## src/rtl/hazard_stall_unit.sv

```systemverilog
// hazard_stall_unit: pipeline hazard controller for the 5-stage RV32 core.
// Resolves load-use stalls, taken-branch flushes and data-memory wait freezes,
// runs a memory-wait watchdog and keeps saturating performance counters.
module hazard_stall_unit #(
  parameter int TIMEOUT = 16,
  parameter int CNT_W   = 16
) (
  input  logic             clk,
  input  logic             rst,
  input  logic [4:0]       RS1_2,
  input  logic [4:0]       RS2_2,
  input  logic             Uses_RS2_2,
  input  logic [4:0]       RD_3,
  input  logic             Mem_Read_3,
  input  logic             Branch_Taken_3,
  input  logic             Mem_Req_4,
  input  logic             Mem_Ready_4,
  input  logic             Err_Clear,
  input  logic             Perf_Clear,
  output logic             Stall_PC,
  output logic             Stall_1,
  output logic             Bubble_3,
  output logic             Flush_2,
  output logic             Freeze,
  output logic             Mem_Timeout,
  output logic [CNT_W-1:0] Stall_Count,
  output logic [CNT_W-1:0] Flush_Count,
  output logic [CNT_W-1:0] Freeze_Count
);

  typedef enum logic [1:0] {
    S_RUN   = 2'd0,
    S_WAIT  = 2'd1,
    S_ERROR = 2'd2
  } state_t;

  localparam logic [CNT_W-1:0] CNT_MAX = '1;
  localparam logic [CNT_W-1:0] CNT_ONE = CNT_W'(1);
  localparam logic [CNT_W-1:0] CNT_TO  = CNT_W'(TIMEOUT);

  state_t           state_q, state_d;
  logic [CNT_W-1:0] wait_cnt_q, wait_cnt_d;
  logic             mem_timeout_q, mem_timeout_d;
  logic [CNT_W-1:0] stall_count_q, stall_count_d;
  logic [CNT_W-1:0] flush_count_q, flush_count_d;
  logic [CNT_W-1:0] freeze_count_q, freeze_count_d;

  logic load_use;
  logic mem_wait;
  logic wait_done;

  // Hazard detection terms; a dropped request while waiting counts as done.
  always_comb begin
    load_use  = Mem_Read_3 && (RD_3 != 5'd0) &&
                ((RD_3 == RS1_2) || (Uses_RS2_2 && (RD_3 == RS2_2)));
    mem_wait  = Mem_Req_4 && !Mem_Ready_4;
    wait_done = Mem_Ready_4 || !Mem_Req_4;
  end

  // Control outputs: Freeze beats branch flush beats load-use, all forced low in reset.
  always_comb begin
    Stall_PC = 1'b0;
    Stall_1  = 1'b0;
    Bubble_3 = 1'b0;
    Flush_2  = 1'b0;
    Freeze   = 1'b0;
    if (!rst) begin
      unique case (state_q)
        S_RUN:   Freeze = mem_wait;
        S_WAIT:  Freeze = !wait_done;
        S_ERROR: Freeze = 1'b1;
        default: Freeze = 1'b0;
      endcase
      if (!Freeze) begin
        if (Branch_Taken_3) begin
          Flush_2  = 1'b1;
          Bubble_3 = 1'b1;
        end else if (load_use) begin
          Stall_PC = 1'b1;
          Stall_1  = 1'b1;
          Bubble_3 = 1'b1;
        end
      end
    end
  end

  // Memory-wait FSM with watchdog counter and sticky timeout flag.
  always_comb begin
    state_d       = state_q;
    wait_cnt_d    = wait_cnt_q;
    mem_timeout_d = mem_timeout_q;
    unique case (state_q)
      S_RUN: begin
        if (mem_wait) begin
          state_d    = S_WAIT;
          wait_cnt_d = CNT_ONE;
        end else begin
          wait_cnt_d = '0;
        end
      end
      S_WAIT: begin
        if (wait_done) begin
          state_d    = S_RUN;
          wait_cnt_d = '0;
        end else begin
          wait_cnt_d = wait_cnt_q + CNT_ONE;
          if (wait_cnt_d == CNT_TO) begin
            state_d       = S_ERROR;
            mem_timeout_d = 1'b1;
          end
        end
      end
      S_ERROR: begin
        if (Err_Clear) begin
          state_d       = S_RUN;
          wait_cnt_d    = '0;
          mem_timeout_d = 1'b0;
        end
      end
      default: begin
        state_d    = S_RUN;
        wait_cnt_d = '0;
      end
    endcase
  end

  // Saturating event counters; a clear wins over a same-cycle increment.
  always_comb begin
    stall_count_d  = stall_count_q;
    flush_count_d  = flush_count_q;
    freeze_count_d = freeze_count_q;
    if (Perf_Clear) begin
      stall_count_d  = '0;
      flush_count_d  = '0;
      freeze_count_d = '0;
    end else begin
      if (Stall_PC && (stall_count_q != CNT_MAX))
        stall_count_d = stall_count_q + CNT_ONE;
      if (Flush_2 && (flush_count_q != CNT_MAX))
        flush_count_d = flush_count_q + CNT_ONE;
      if (Freeze && (freeze_count_q != CNT_MAX))
        freeze_count_d = freeze_count_q + CNT_ONE;
    end
  end

  // State and counter registers, cleared immediately by reset.
  always_ff @(posedge clk or posedge rst) begin
    if (rst) begin
      state_q        <= S_RUN;
      wait_cnt_q     <= '0;
      mem_timeout_q  <= 1'b0;
      stall_count_q  <= '0;
      flush_count_q  <= '0;
      freeze_count_q <= '0;
    end else begin
      state_q        <= state_d;
      wait_cnt_q     <= wait_cnt_d;
      mem_timeout_q  <= mem_timeout_d;
      stall_count_q  <= stall_count_d;
      flush_count_q  <= flush_count_d;
      freeze_count_q <= freeze_count_d;
    end
  end

  assign Mem_Timeout  = mem_timeout_q;
  assign Stall_Count  = stall_count_q;
  assign Flush_Count  = flush_count_q;
  assign Freeze_Count = freeze_count_q;

endmodule

```

## config.mk

```make
export PLATFORM = ihp-sg13g2
export DESIGN_NAME = hazard_stall_unit
export DESIGN_NICKNAME = d
export VERILOG_FILES = /design/src/rtl/hazard_stall_unit.sv
export SDC_FILE = /design/constraint.sdc
export NUM_CORES = 1
export LEC_CHECK = 0
export BUFFER_PORTS_ARGS = -buffer_cell sg13g2_buf_2
export CAP_MARGIN = 15
export CORE_ASPECT_RATIO = 0.5
export CORE_MARGIN = 20
export CORE_UTILIZATION = 30
export DETAILED_ROUTE_END_ITERATION = 8
export HOLD_SLACK_MARGIN = 0.15
export PLACE_DENSITY_LB_ADDON = 0.12
export REMOVE_ABC_BUFFERS = 1
export SYNTH_ARGS = -nofsm -noshare
export SYNTH_HDL_FRONTEND = slang
export SYNTH_SLANG_ARGS = --single-unit
```

## constraint.sdc

```tcl
create_clock -name clk -period 1.8 [get_ports clk]
set_input_delay 0 -clock clk [delete_from_list [all_inputs] [get_ports clk]]
set_output_delay 0 -clock clk [all_outputs]
set_load 0.01 [all_outputs]
```

==> results.yml, run 1 <==
logic_synthesis:
  yosys-top-cells-area: "dfrbpq_1 44%, a21oi_1 4.4%, mux2_1 3.9%, o21ai_1 3.9%, nor2_1 3.3%"
  syn-cell-area_sq_um: 7388
  ys_types: 35
  synth_comb_area_leader: "simple AND/OR/NAND/NOR gates"
  synth_cells: 476
  ys.warnings.count: 1
  yosysSeqAreaShare_pct: 44.43
  postSynthAreaPerCell_sq_um: 15.52
  synth_compound_area_share_pct: 11.71
  synthMuxAreaShare_pct: 3.929
  yosysTopAreaCell: "dfrbpq_1"
  synth_xor_area_share_pct: 3.143
  netlist.area_leader.share_pct: 44.43
  yosys.area_share.simple_pct: 30.33
  ys_ff_latch: 67
layout:
  layout_common_cells: "79 x buf_2, 67 x dfrbpq_1, 40 x inv_1"
  layout_commonest_cell: "buf_2"
  area_delta_synth_final_pct: 22.00
  diodes: 0
  drive_gt1_share_pct: 18.12
  nets: 609
  fin_area_sq_um: 9014
sta:
  min_period_ns: 1.593
  rsz0062_at_grt: "no"
  layout_setup_ws_ns: 0.2069
  timing.final.crit_share_pct: 88.50
  drv_fanout: 1
  setup_viol: 0
  tns_ns: 0
  slew_headroom_pct: 83.47
  fin_skew_ns: 0.006786
  worst_pin_slew_ns: 0.4144
  slew_viol_final: 0
  hold_viol: 0
  fmax_mhz: 627.7
die:
  die_y_um: 151.0
  rows: 28
  nWellTaps: 0
  initial_utilization_pct: 31.48
  design.die.area_sq_um: 39540
  io_pins: 78
  fp.dieW_um: 261.9
  core_sq_um: 23470
worst_setup_path:
  cp_max_fo: 7
  crit_family: "simple AND/OR/NAND/NOR gates"
  cp_data_arrival_time_ns: 1.77
  cp_slowest_stage_delay_ns: 0.38
  cp_data_required_time_ns: 1.98
  path_cells: "nand4_1, nor3_2, mux2_1, o21ai_1, dlygate4sd3_1"
  ff2ff_setup_slack_ns: 0.21
  path_depth: 5
  path_buf_inv: 1
  reg2reg_to: "Mem_Timeout"
  crit_slowest_cell: "dlygate4sd3_1"
  r2r_start: "wait_cnt_q[1]"
  crit_type: "reg2reg"
  critPathCaptureType: "flip-flop"
  reg2reg_depth: 5
  startpoint_type: "flip-flop"
global_route:
  grt_pass1_vias: 3796
  antenna_found_initial: 0
  grt_max_degree: 17
  grt_use_total_pct: 5.258
  grt_overflow: 0
  grt_pass1_wl_um: 24310
placement:
  placed_cell_area_sq_um: 8047
  gp_congestion: 0.4769
  dp_slack_ns: 0.3591
  io_buffers: 77
  dp_hpwl_um: 11790
drt:
  wl_per_cell_um: 25.70
  num_vias: 3636
  drtAntennaViolNets: 0
  viasPerCell: 6.101
  drtPass1Iterations: 4
  drc: 0
  wl_metal3_um: 6330
  wl_metal4_um: 110
  finalWirelength_um: 15320
  wirelength_metal2_um: 8876
  drt_iter0_markers: 179
pwr:
  finalPower_mw: 4.099
  seqPwrFrac_pct: 49.5
  power_leakage_nw: 949.5
  switching_share_pct: 16.33
  p_int_mw: 3.428
  p_comb_share_pct: 3.6
  powerDensity_nw_per_um2: 454.7
  ir_worst_vdd_mv: 3.833
  power.clock.fraction_pct: 46.9
  power_switching_uw: 669.3
clock_tree:
  cts_tree: "done"
  clk_latency_ns: 0.29
  cts_resized: 0
  cts_buffers: 17
  clockBufferDepth: 2
  root_buffer: "buf_8"
  clkSlewWorstSetupHoldPaths_ns: 0.03
  cts_max_level: 4
  cts.sinks: 67
  hold_buffers: 9
  cts_setup_buffers: 0
run_status:
  violations: "fanout limit"
  status: "finished, violations left"
min_path:
  hold-path-endpoint: "Stall_Count[10]"
  hold_path_class: "in2reg"
  min_from: "Uses_RS2_2"
  min_path_cells: 5
flow_run:
  maxCapViolCount: 0
[area by class of cell]
class                   instances  area [sq um]
multi-input cells             347          3629
clock inverters                13         70.76
repair buffers                124          1125
fillers                      1492         14460
inverters                      28         157.9
clock buffers                  17         749.3
flip-flops and latches         67          3282
[per-layer routing]
layer / GRT usage (%) / vias to the layer above / share of wire [%]
Metal1: - / 1975 / -
Metal2: 13.55 / 1629 / 58
Metal3: 8.197 / 32 / 41
Metal4: 0 / 0 / 0.72
Metal5: 0 / - / 0
[how the worst max path moves through the flow]
stage                        from          endpoint  slack (ns)
finish              wait_cnt_q[1]       Mem_Timeout        0.21
global route        wait_cnt_q[5]       Mem_Timeout        0.07
CTS                 wait_cnt_q[1]       Mem_Timeout        0.21
detailed placement     state_q[1]   Flush_Count[12]        0.36
global placement       state_q[1]    Flush_Count[6]        0.36
floorplan                     rst  Freeze_Count[13]        0.04
[sequential cells by signal, indices dropped and copies added (netlist names)]
register,count
Flush_Count,16
Freeze_Count,16
Mem_Timeout,1
Stall_Count,16
state_q,2
wait_cnt_q,16
[per-stage QoR]
step	cells	util, %	hold WS (ns)
final	596	38.40	0.2343
after global routing	596	38.40	0.2623
after CTS	596	38.40	0.2113
after detailed placement	557	34.28	0.2409
after global placement	557	34.28	0.2388
after floorplan	442	-	0.04397
[cells in the mapped netlist]
library cell and instances:
a21o_1 11, a21oi_1 36, a221oi_1 6, a22oi_1 2, and2_1 14, and3_1 8
and4_1 8, and4_2 1, buf_1 21, buf_2 9, buf_4 1, buf_8 3
dfrbpq_1 67, inv_1 27, inv_4 1, mux2_1 16, nand2_1 26, nand2_2 2
nand2b_1 5, nand3_1 24, nand3b_1 3, nand4_1 21, nor2_1 34, nor2_2 2
nor2b_1 17, nor3_1 25, nor3_2 3, nor4_1 18, nor4_2 3, o21ai_1 32
or2_1 2, or3_1 7, or4_1 5, xnor2_1 6, xor2_1 10
[cell families after synthesis]
| kind of cell | Yosys count |
|---|---|
| AND/OR/NAND/NOR | 228 |
| buffers and inverters | 62 |
| flip-flops | 67 |
| AO/OA/AOI/OAI | 87 |
| XOR/XNOR | 16 |
| multiplexers | 16 |
[power groups by stage]
| stage | clock network [mW] | logic [mW] | registers [mW] |
|---|---|---|---|
| floorplan | 0 | 0.0594 | 2.05 |
| global placement | 0 | 0.139 | 2.04 |
| detailed placement | 0 | 0.138 | 2.04 |
| CTS | 1.97 | 0.150 | 2.03 |
| global route | 2.03 | 0.164 | 2.03 |
| finish | 1.92 | 0.148 | 2.03 |
[worst reg2reg max path, stage delays in order (launching register included)]
cell,delay [ns]
dfrbpq_1,0.24
nand4_1,0.25
nor3_2,0.25
mux2_1,0.25
o21ai_1,0.10
dlygate4sd3_1,0.38
Note: power is estimated with default switching activity, not from simulation.
==> run 2, diff against run 1 <==
--- a/config.mk
+++ b/config.mk
@@ -5,7 +5,7 @@
 export SDC_FILE = /design/constraint.sdc
 export NUM_CORES = 1
 export LEC_CHECK = 0
-export BUFFER_PORTS_ARGS = -buffer_cell sg13g2_buf_2
+export BUFFER_PORTS_ARGS = -buffer_cell sg13g2_buf_4
 export CAP_MARGIN = 15
 export CORE_ASPECT_RATIO = 0.5
 export CORE_MARGIN = 20
==> run 2 against run 1 <==
Against the previous run: sequential power hardly changed; global-route usage is 0.098 points higher; first-iteration DRC count is 24% lower; register-to-register slack better by 0.13 ns; the flow still finishes with violations (fanout limit); largest cell class unchanged; sequential share of layout area is 1.5 points lower; largest power group unchanged; sequential cell count stayed put; critical path type is now reg2out; cell area is 4.2% higher; clock power hardly changed; wire length is 0.49% higher.
==> results.yml, run 2 (synthesis results as in run 1) <==
drt:
  wl_metal3_um: 6235
  finalWirelength_um: 15390
  drtAntennaViolNets: 0
  wl_metal4_um: 101
  drc: 0
  drt_iter0_markers: 136
  drtPass1Iterations: 4
  viasPerCell: 6.184
  wl_per_cell_um: 26.00
  num_vias: 3661
  wirelength_metal2_um: 9040
global_route:
  grt_overflow: 0
  grt_use_total_pct: 5.356
  grt_pass1_wl_um: 24870
  grt_pass1_vias: 3812
  grt_max_degree: 17
  antenna_found_initial: 0
min_path:
  hold_path_class: "in2reg"
  min_path_cells: 6
  min_from: "RD_3[3]"
  hold-path-endpoint: "Stall_Count[9]"
worst_setup_path:
  cp_data_required_time_ns: 1.80
  cp_max_fo: 8
  ff2ff_setup_slack_ns: 0.34
  cp_data_arrival_time_ns: 1.52
  crit_type: "reg2out"
  reg2reg_to: "Stall_Count[2]"
  critPathCaptureType: "output port"
  reg2reg_depth: 6
  r2r_start: "state_q[1]"
  startpoint_type: "flip-flop"
layout:
  layout_common_cells: "77 x buf_4, 67 x dfrbpq_1, 40 x inv_1"
  layout_commonest_cell: "buf_4"
  diodes: 0
  fill_cells: 1485
  drive_gt1_share_pct: 18.07
  nets: 605
  fin_util_pct: 40.02
  area_delta_synth_final_pct: 27.14
sta:
  setup_viol: 0
  timing.final.crit_share_pct: 84.38
  worst_pin_slew_ns: 0.3688
  slew_headroom_pct: 85.29
  fmax_mhz: 658.4
  fin_skew_ns: 0.006706
  min_period_ns: 1.519
  rsz0062_at_grt: "no"
  hold_viol: 0
  tns_ns: 0
  slew_viol_final: 0
  drv_fanout: 1
pwr:
  seqPwrFrac_pct: 49.4
  ir_worst_vdd_mv: 8.159
  power_leakage_nw: 936.3
  p_int_mw: 3.441
  power.clock.fraction_pct: 46.6
  power_switching_uw: 658.6
  switching_share_pct: 16.06
  p_comb_share_pct: 3.9
  powerDensity_nw_per_um2: 436.6
die:
  core_sq_um: 23470
  io_pins: 78
  rows: 28
  initial_utilization_pct: 31.48
  fp.dieW_um: 261.9
  die_y_um: 151.0
  nWellTaps: 0
  design.die.area_sq_um: 39540
clock_tree:
  clk_latency_ns: 0.29
  cts_buffers: 17
  root_buffer: "buf_8"
  clkSlewWorstSetupHoldPaths_ns: 0.03
  cts.sinks: 67
  clockBufferDepth: 2
  cts_max_level: 4
  cts_tree: "done"
flow_run:
  maxCapViolCount: 0
placement:
  io_buffers: 77
  gp_congestion: 0.4788
  dp_hpwl_um: 11800
run_status:
  violations: "fanout limit"
  status: "finished, violations left"
-- run 2: worst max-delay path by stage --
stage / from / endpoint / slack (ns)
floorplan: rst / Freeze_Count[13] / 0.04
global placement: wait_cnt_q[1] / state_q[1] / 0.37
detailed placement: state_q[1] / Stall_Count[1] / 0.33
CTS: state_q[1] / Bubble_3 / 0.22
global route: state_q[1] / Bubble_3 / 0.08
finish: state_q[1] / Bubble_3 / 0.28
-- run 2: per-layer routing --
| metal | vias to the layer above | share of wire (%) | GRT usage, % |
|---|---|---|---|
| Metal5 | - | 0.10 | 0 |
| Metal4 | 2 | 0.66 | 0 |
| Metal3 | 28 | 41 | 7.949 |
| Metal2 | 1661 | 59 | 14.34 |
| Metal1 | 1970 | - | - |
-- run 2: cell type report --
| class | count | area, sq um | share of cell area (%) |
|---|---|---|---|
| multi-input combinational | 347 | 3629 | 38.63 |
| inverter | 28 | 157.9 | 1.681 |
| clock inverter | 13 | 70.76 | 0.7533 |
| timing repair buffer | 120 | 1504 | 16.01 |
| sequential | 67 | 3282 | 34.94 |
| clock buffer | 17 | 749.3 | 7.978 |
-- run 2: what timing repair did --
action / in CTS / in global routing
hold buffers: 8 / 0
hold endpoints to repair: 50 / 0
setup buffers: 0 / 0
gates resized for setup: 0 / 0
-- run 2: per-stage QoR --
step                      total power [mW]  std cells  instance area, sq um  setup WS [ns]  hold slack [ns]
after global placement               2.198        554                  8442         0.3725           0.1648
final                                4.101        592                  9393         0.2811           0.2250
after detailed placement             2.199        554                  8442         0.3309           0.1653
after floorplan                      2.108        442                  7069        0.04422          0.04397
after global routing                 4.227        592                  9393        0.07533           0.2414
after CTS                            4.152        592                  9393         0.2198           0.2076
-- run 2: worst max-delay path, cell delays in order (launching register included) --
cell and delay (ns):
dfrbpq_1 0.24, nor2_2 0.08, a221oi_1 0.25, nand2_1 0.16, buf_1 0.19, o21ai_1 0.17
buf_4 0.14
-- run 2: power by group through the flow --
stage | Combinational, mW | Sequential [mW] | Clock, mW
final | 0.162 | 2.03 | 1.91
after global routing | 0.181 | 2.03 | 2.02
after CTS | 0.165 | 2.03 | 1.96
after detailed placement | 0.154 | 2.05 | 0
after global placement | 0.153 | 2.04 | 0
after floorplan | 0.0594 | 2.05 | 0
==> run 3, diff against run 2 <==
--- a/config.mk
+++ b/config.mk
@@ -5,6 +5,7 @@
 export SDC_FILE = /design/constraint.sdc
 export NUM_CORES = 1
 export LEC_CHECK = 0
+export ABC_AREA = 1
 export BUFFER_PORTS_ARGS = -buffer_cell sg13g2_buf_4
 export CAP_MARGIN = 15
 export CORE_ASPECT_RATIO = 0.5
==> constraint.sdc (replaced) <==
create_clock -name clk -period 1.22 [get_ports clk]
set_input_delay 0 -clock clk [delete_from_list [all_inputs] [get_ports clk]]
set_output_delay 0 -clock clk [all_outputs]
set_load 0.01 [all_outputs]
==> run 3 against run 2 <==
Against the previous run: the flow finishes with violations (fanout limit, setup timing); clock skew increased by 0.00071 ns; clock-buffer cell count is the same; sequential share of layout area is 4.0 points lower; worst hold slack got worse by 0.094 ns; area after synthesis is 13% lower; core utilization is 12 points higher; synthesized cell count decreased by 4.2%; largest power group unchanged.
==> results.yml, run 3 <==
clock_tree:
  cts_buffers: 17
  clockBufferDepth: 2
  cts_max_level: 4
  cts_tree: "done"
  clkSlewWorstSetupHoldPaths_ns: 0.03
  root_buffer: "buf_8"
  cts.sinks: 67
  clk_latency_ns: 0.30
logic_synthesis:
  syn-cell-area_sq_um: 6452
  synth_cells: 456
  synthMuxAreaShare_pct: 0
  netlist.area_leader.share_pct: 50.87
  synthFlopType: "dfrbpq_1"
  ys_types: 25
  yosys.area_share.simple_pct: 31.92
  ys_ff_latch: 67
  post-synth-top-count-cell: "inv_1"
  ys.warnings.count: 1
  yosysSeqAreaShare_pct: 50.87
  yosysTopAreaCell: "dfrbpq_1"
  yosys-top-cells-area: "dfrbpq_1 51%, nand2_1 7.5%, nor2_1 7.1%, inv_1 5.9%, nor3_1 4.9%"
  synth_xor_area_share_pct: 2.700
  synth_compound_area_share_pct: 7.593
  postSynthAreaPerCell_sq_um: 14.15
  synth_comb_area_leader: "simple AND/OR/NAND/NOR gates"
  synth_commonest_cells: "70 x inv_1, 67 x dfrbpq_1, 67 x nand2_1"
worst_setup_path:
  crit_top_cell: "nand3_1"
  cp_data_required_time_ns: 1.39
  crit_slowest_cell: "dfrbpq_1"
  crit_type: "reg2reg"
  r2r_start: "Stall_Count[1]"
  reg2reg_depth: 13
  cp_slowest_stage_delay_ns: 0.18
  startpoint_type: "flip-flop"
  critPathCaptureType: "flip-flop"
  cp_max_fo: 4
  path_cells: "nand3_1, nor2_2, nand3_1, nor2b_2, nand3_1, nor2_2, nand3_1, nor3_2, nand3_1, nand2_2, buf_8, nand3_1, nand2_1"
  cp-startpoint: "Stall_Count[1]"
  cp_data_arrival_time_ns: 1.67
die:
  nWellTaps: 0
  fp.dieW_um: 247.4
  core_sq_um: 20330
  rows: 26
  io_pins: 78
  initial_utilization_pct: 31.73
  design.die.area_sq_um: 35550
  die_y_um: 143.7
placement:
  dp_slack_ns: -0.3337
  io_buffers: 77
  dp_hpwl_um: 11620
  dp_cells: 676
  gp_congestion: 0.5180
  placed_cell_area_sq_um: 8658
run_status:
  status: "finished, violations left"
  violations: "fanout limit, setup timing"
sta:
  setup_viol: 53
  hold_ws_ns: 0.1309
  hold_viol: 0
  fmax_mhz: 669.1
  timing.final.crit_share_pct: 122.5
  fin_skew_ns: 0.007414
  layout_setup_ws_ns: -0.2746
  slew_viol_final: 0
  min_period_ns: 1.495
  drv_fanout: 1
  slew_headroom_pct: 87.84
  worst_pin_slew_ns: 0.3049
  rsz0062_at_grt: "yes"
  tns_ns: -7.537
global_route:
  grt_overflow: 0
  grt_use_total_pct: 6.059
  grt_pass1_vias: 3969
  grt_max_degree: 17
  antenna_found_initial: 0
  grt_pass1_wl_um: 24800
min_path:
  min_path_cells: 6
  min_from: "Mem_Req_4"
  hold_path_class: "in2reg"
drt:
  wl_per_cell_um: 20.30
  num_vias: 3813
  finalWirelength_um: 15630
  drtPass1Iterations: 4
  drt_iter0_markers: 116
  viasPerCell: 4.952
  drc: 0
  drtAntennaViolNets: 0
layout:
  fin_util_pct: 52.43
  nets: 783
  diodes: 0
  fill_cells: 1229
  finalNonFillerCells: 770
  drive_gt1_share_pct: 34.03
  layout_common_cells: "172 x buf_1, 79 x buf_4, 68 x inv_1"
  fin_area_sq_um: 10660
  layout_commonest_cell: "buf_1"
  area_delta_synth_final_pct: 65.21
pwr:
  powerDensity_nw_per_um2: 569.3
  power_leakage_nw: 671.5
  finalPower_mw: 6.068
  ir_worst_vdd_mv: 6.099
flow_run:
  maxCapViolCount: 0
[run 3: final cells by class]
| type | instances | area [sq um] | share of cell area (%) |
|---|---|---|---|
| Clock inverter | 13 | 70.76 | 0.6638 |
| Multi-Input combinational cell | 310 | 3184 | 29.87 |
| Timing Repair Buffer | 291 | 2925 | 27.44 |
| Sequential cell | 67 | 3293 | 30.89 |
| Inverter | 72 | 437.3 | 4.102 |
| Clock buffer | 17 | 749.3 | 7.030 |
[run 3: path summary, 6_finish.rpt]
| check | end | slack, ns |
|---|---|---|
| worst max-delay path | Stall_Count[13] | -0.27 |
| worst max register to register | Stall_Count[13] | -0.27 |
| worst min register to register | wait_cnt_q[15] | 0.30 |
| max in group asynchronous | Flush_Count[1] | 0.10 |
| worst min-delay path | Mem_Timeout | 0.13 |
| min in group asynchronous | wait_cnt_q[2] | 0.46 |
[run 3: critical path, delay by kind of cell, from the launching register on]
kind	cells	cell delay, ns
buffers and inverters	1	0.08
DFF	1	0.18
and+or+nand+nor	12	1.13
[run 3: cells by family after synthesis]
logic type      after synthesis
xor+xnor                     12
simple gates                244
buf+inv                      79
flops                        67
compound gates               54
[run 3: report_power, final]
group	switching, mW	internal [mW]
registers	0.00399	2.99
clock network	0.836	1.99
logic	0.125	0.124
total	0.965	5.10
[run 3: per-layer routing]
metal   global-route usage (%)  wire length (um)
Metal2                   16.21              9345
Metal3                   9.015              6202
Metal4                       0                86
Metal5                       0                 0
[run 3: what timing repair did]
| action | CTS | global route |
|---|---|---|
| hold buffers | 5 | 0 |
| pin swaps | 25 | 41 |
| gates resized for setup | 79 | 79 |
| hold endpoints to repair | 26 | 0 |
| setup buffers | 45 | 34 |
| endpoints found under the setup margin | 56 | 89 |
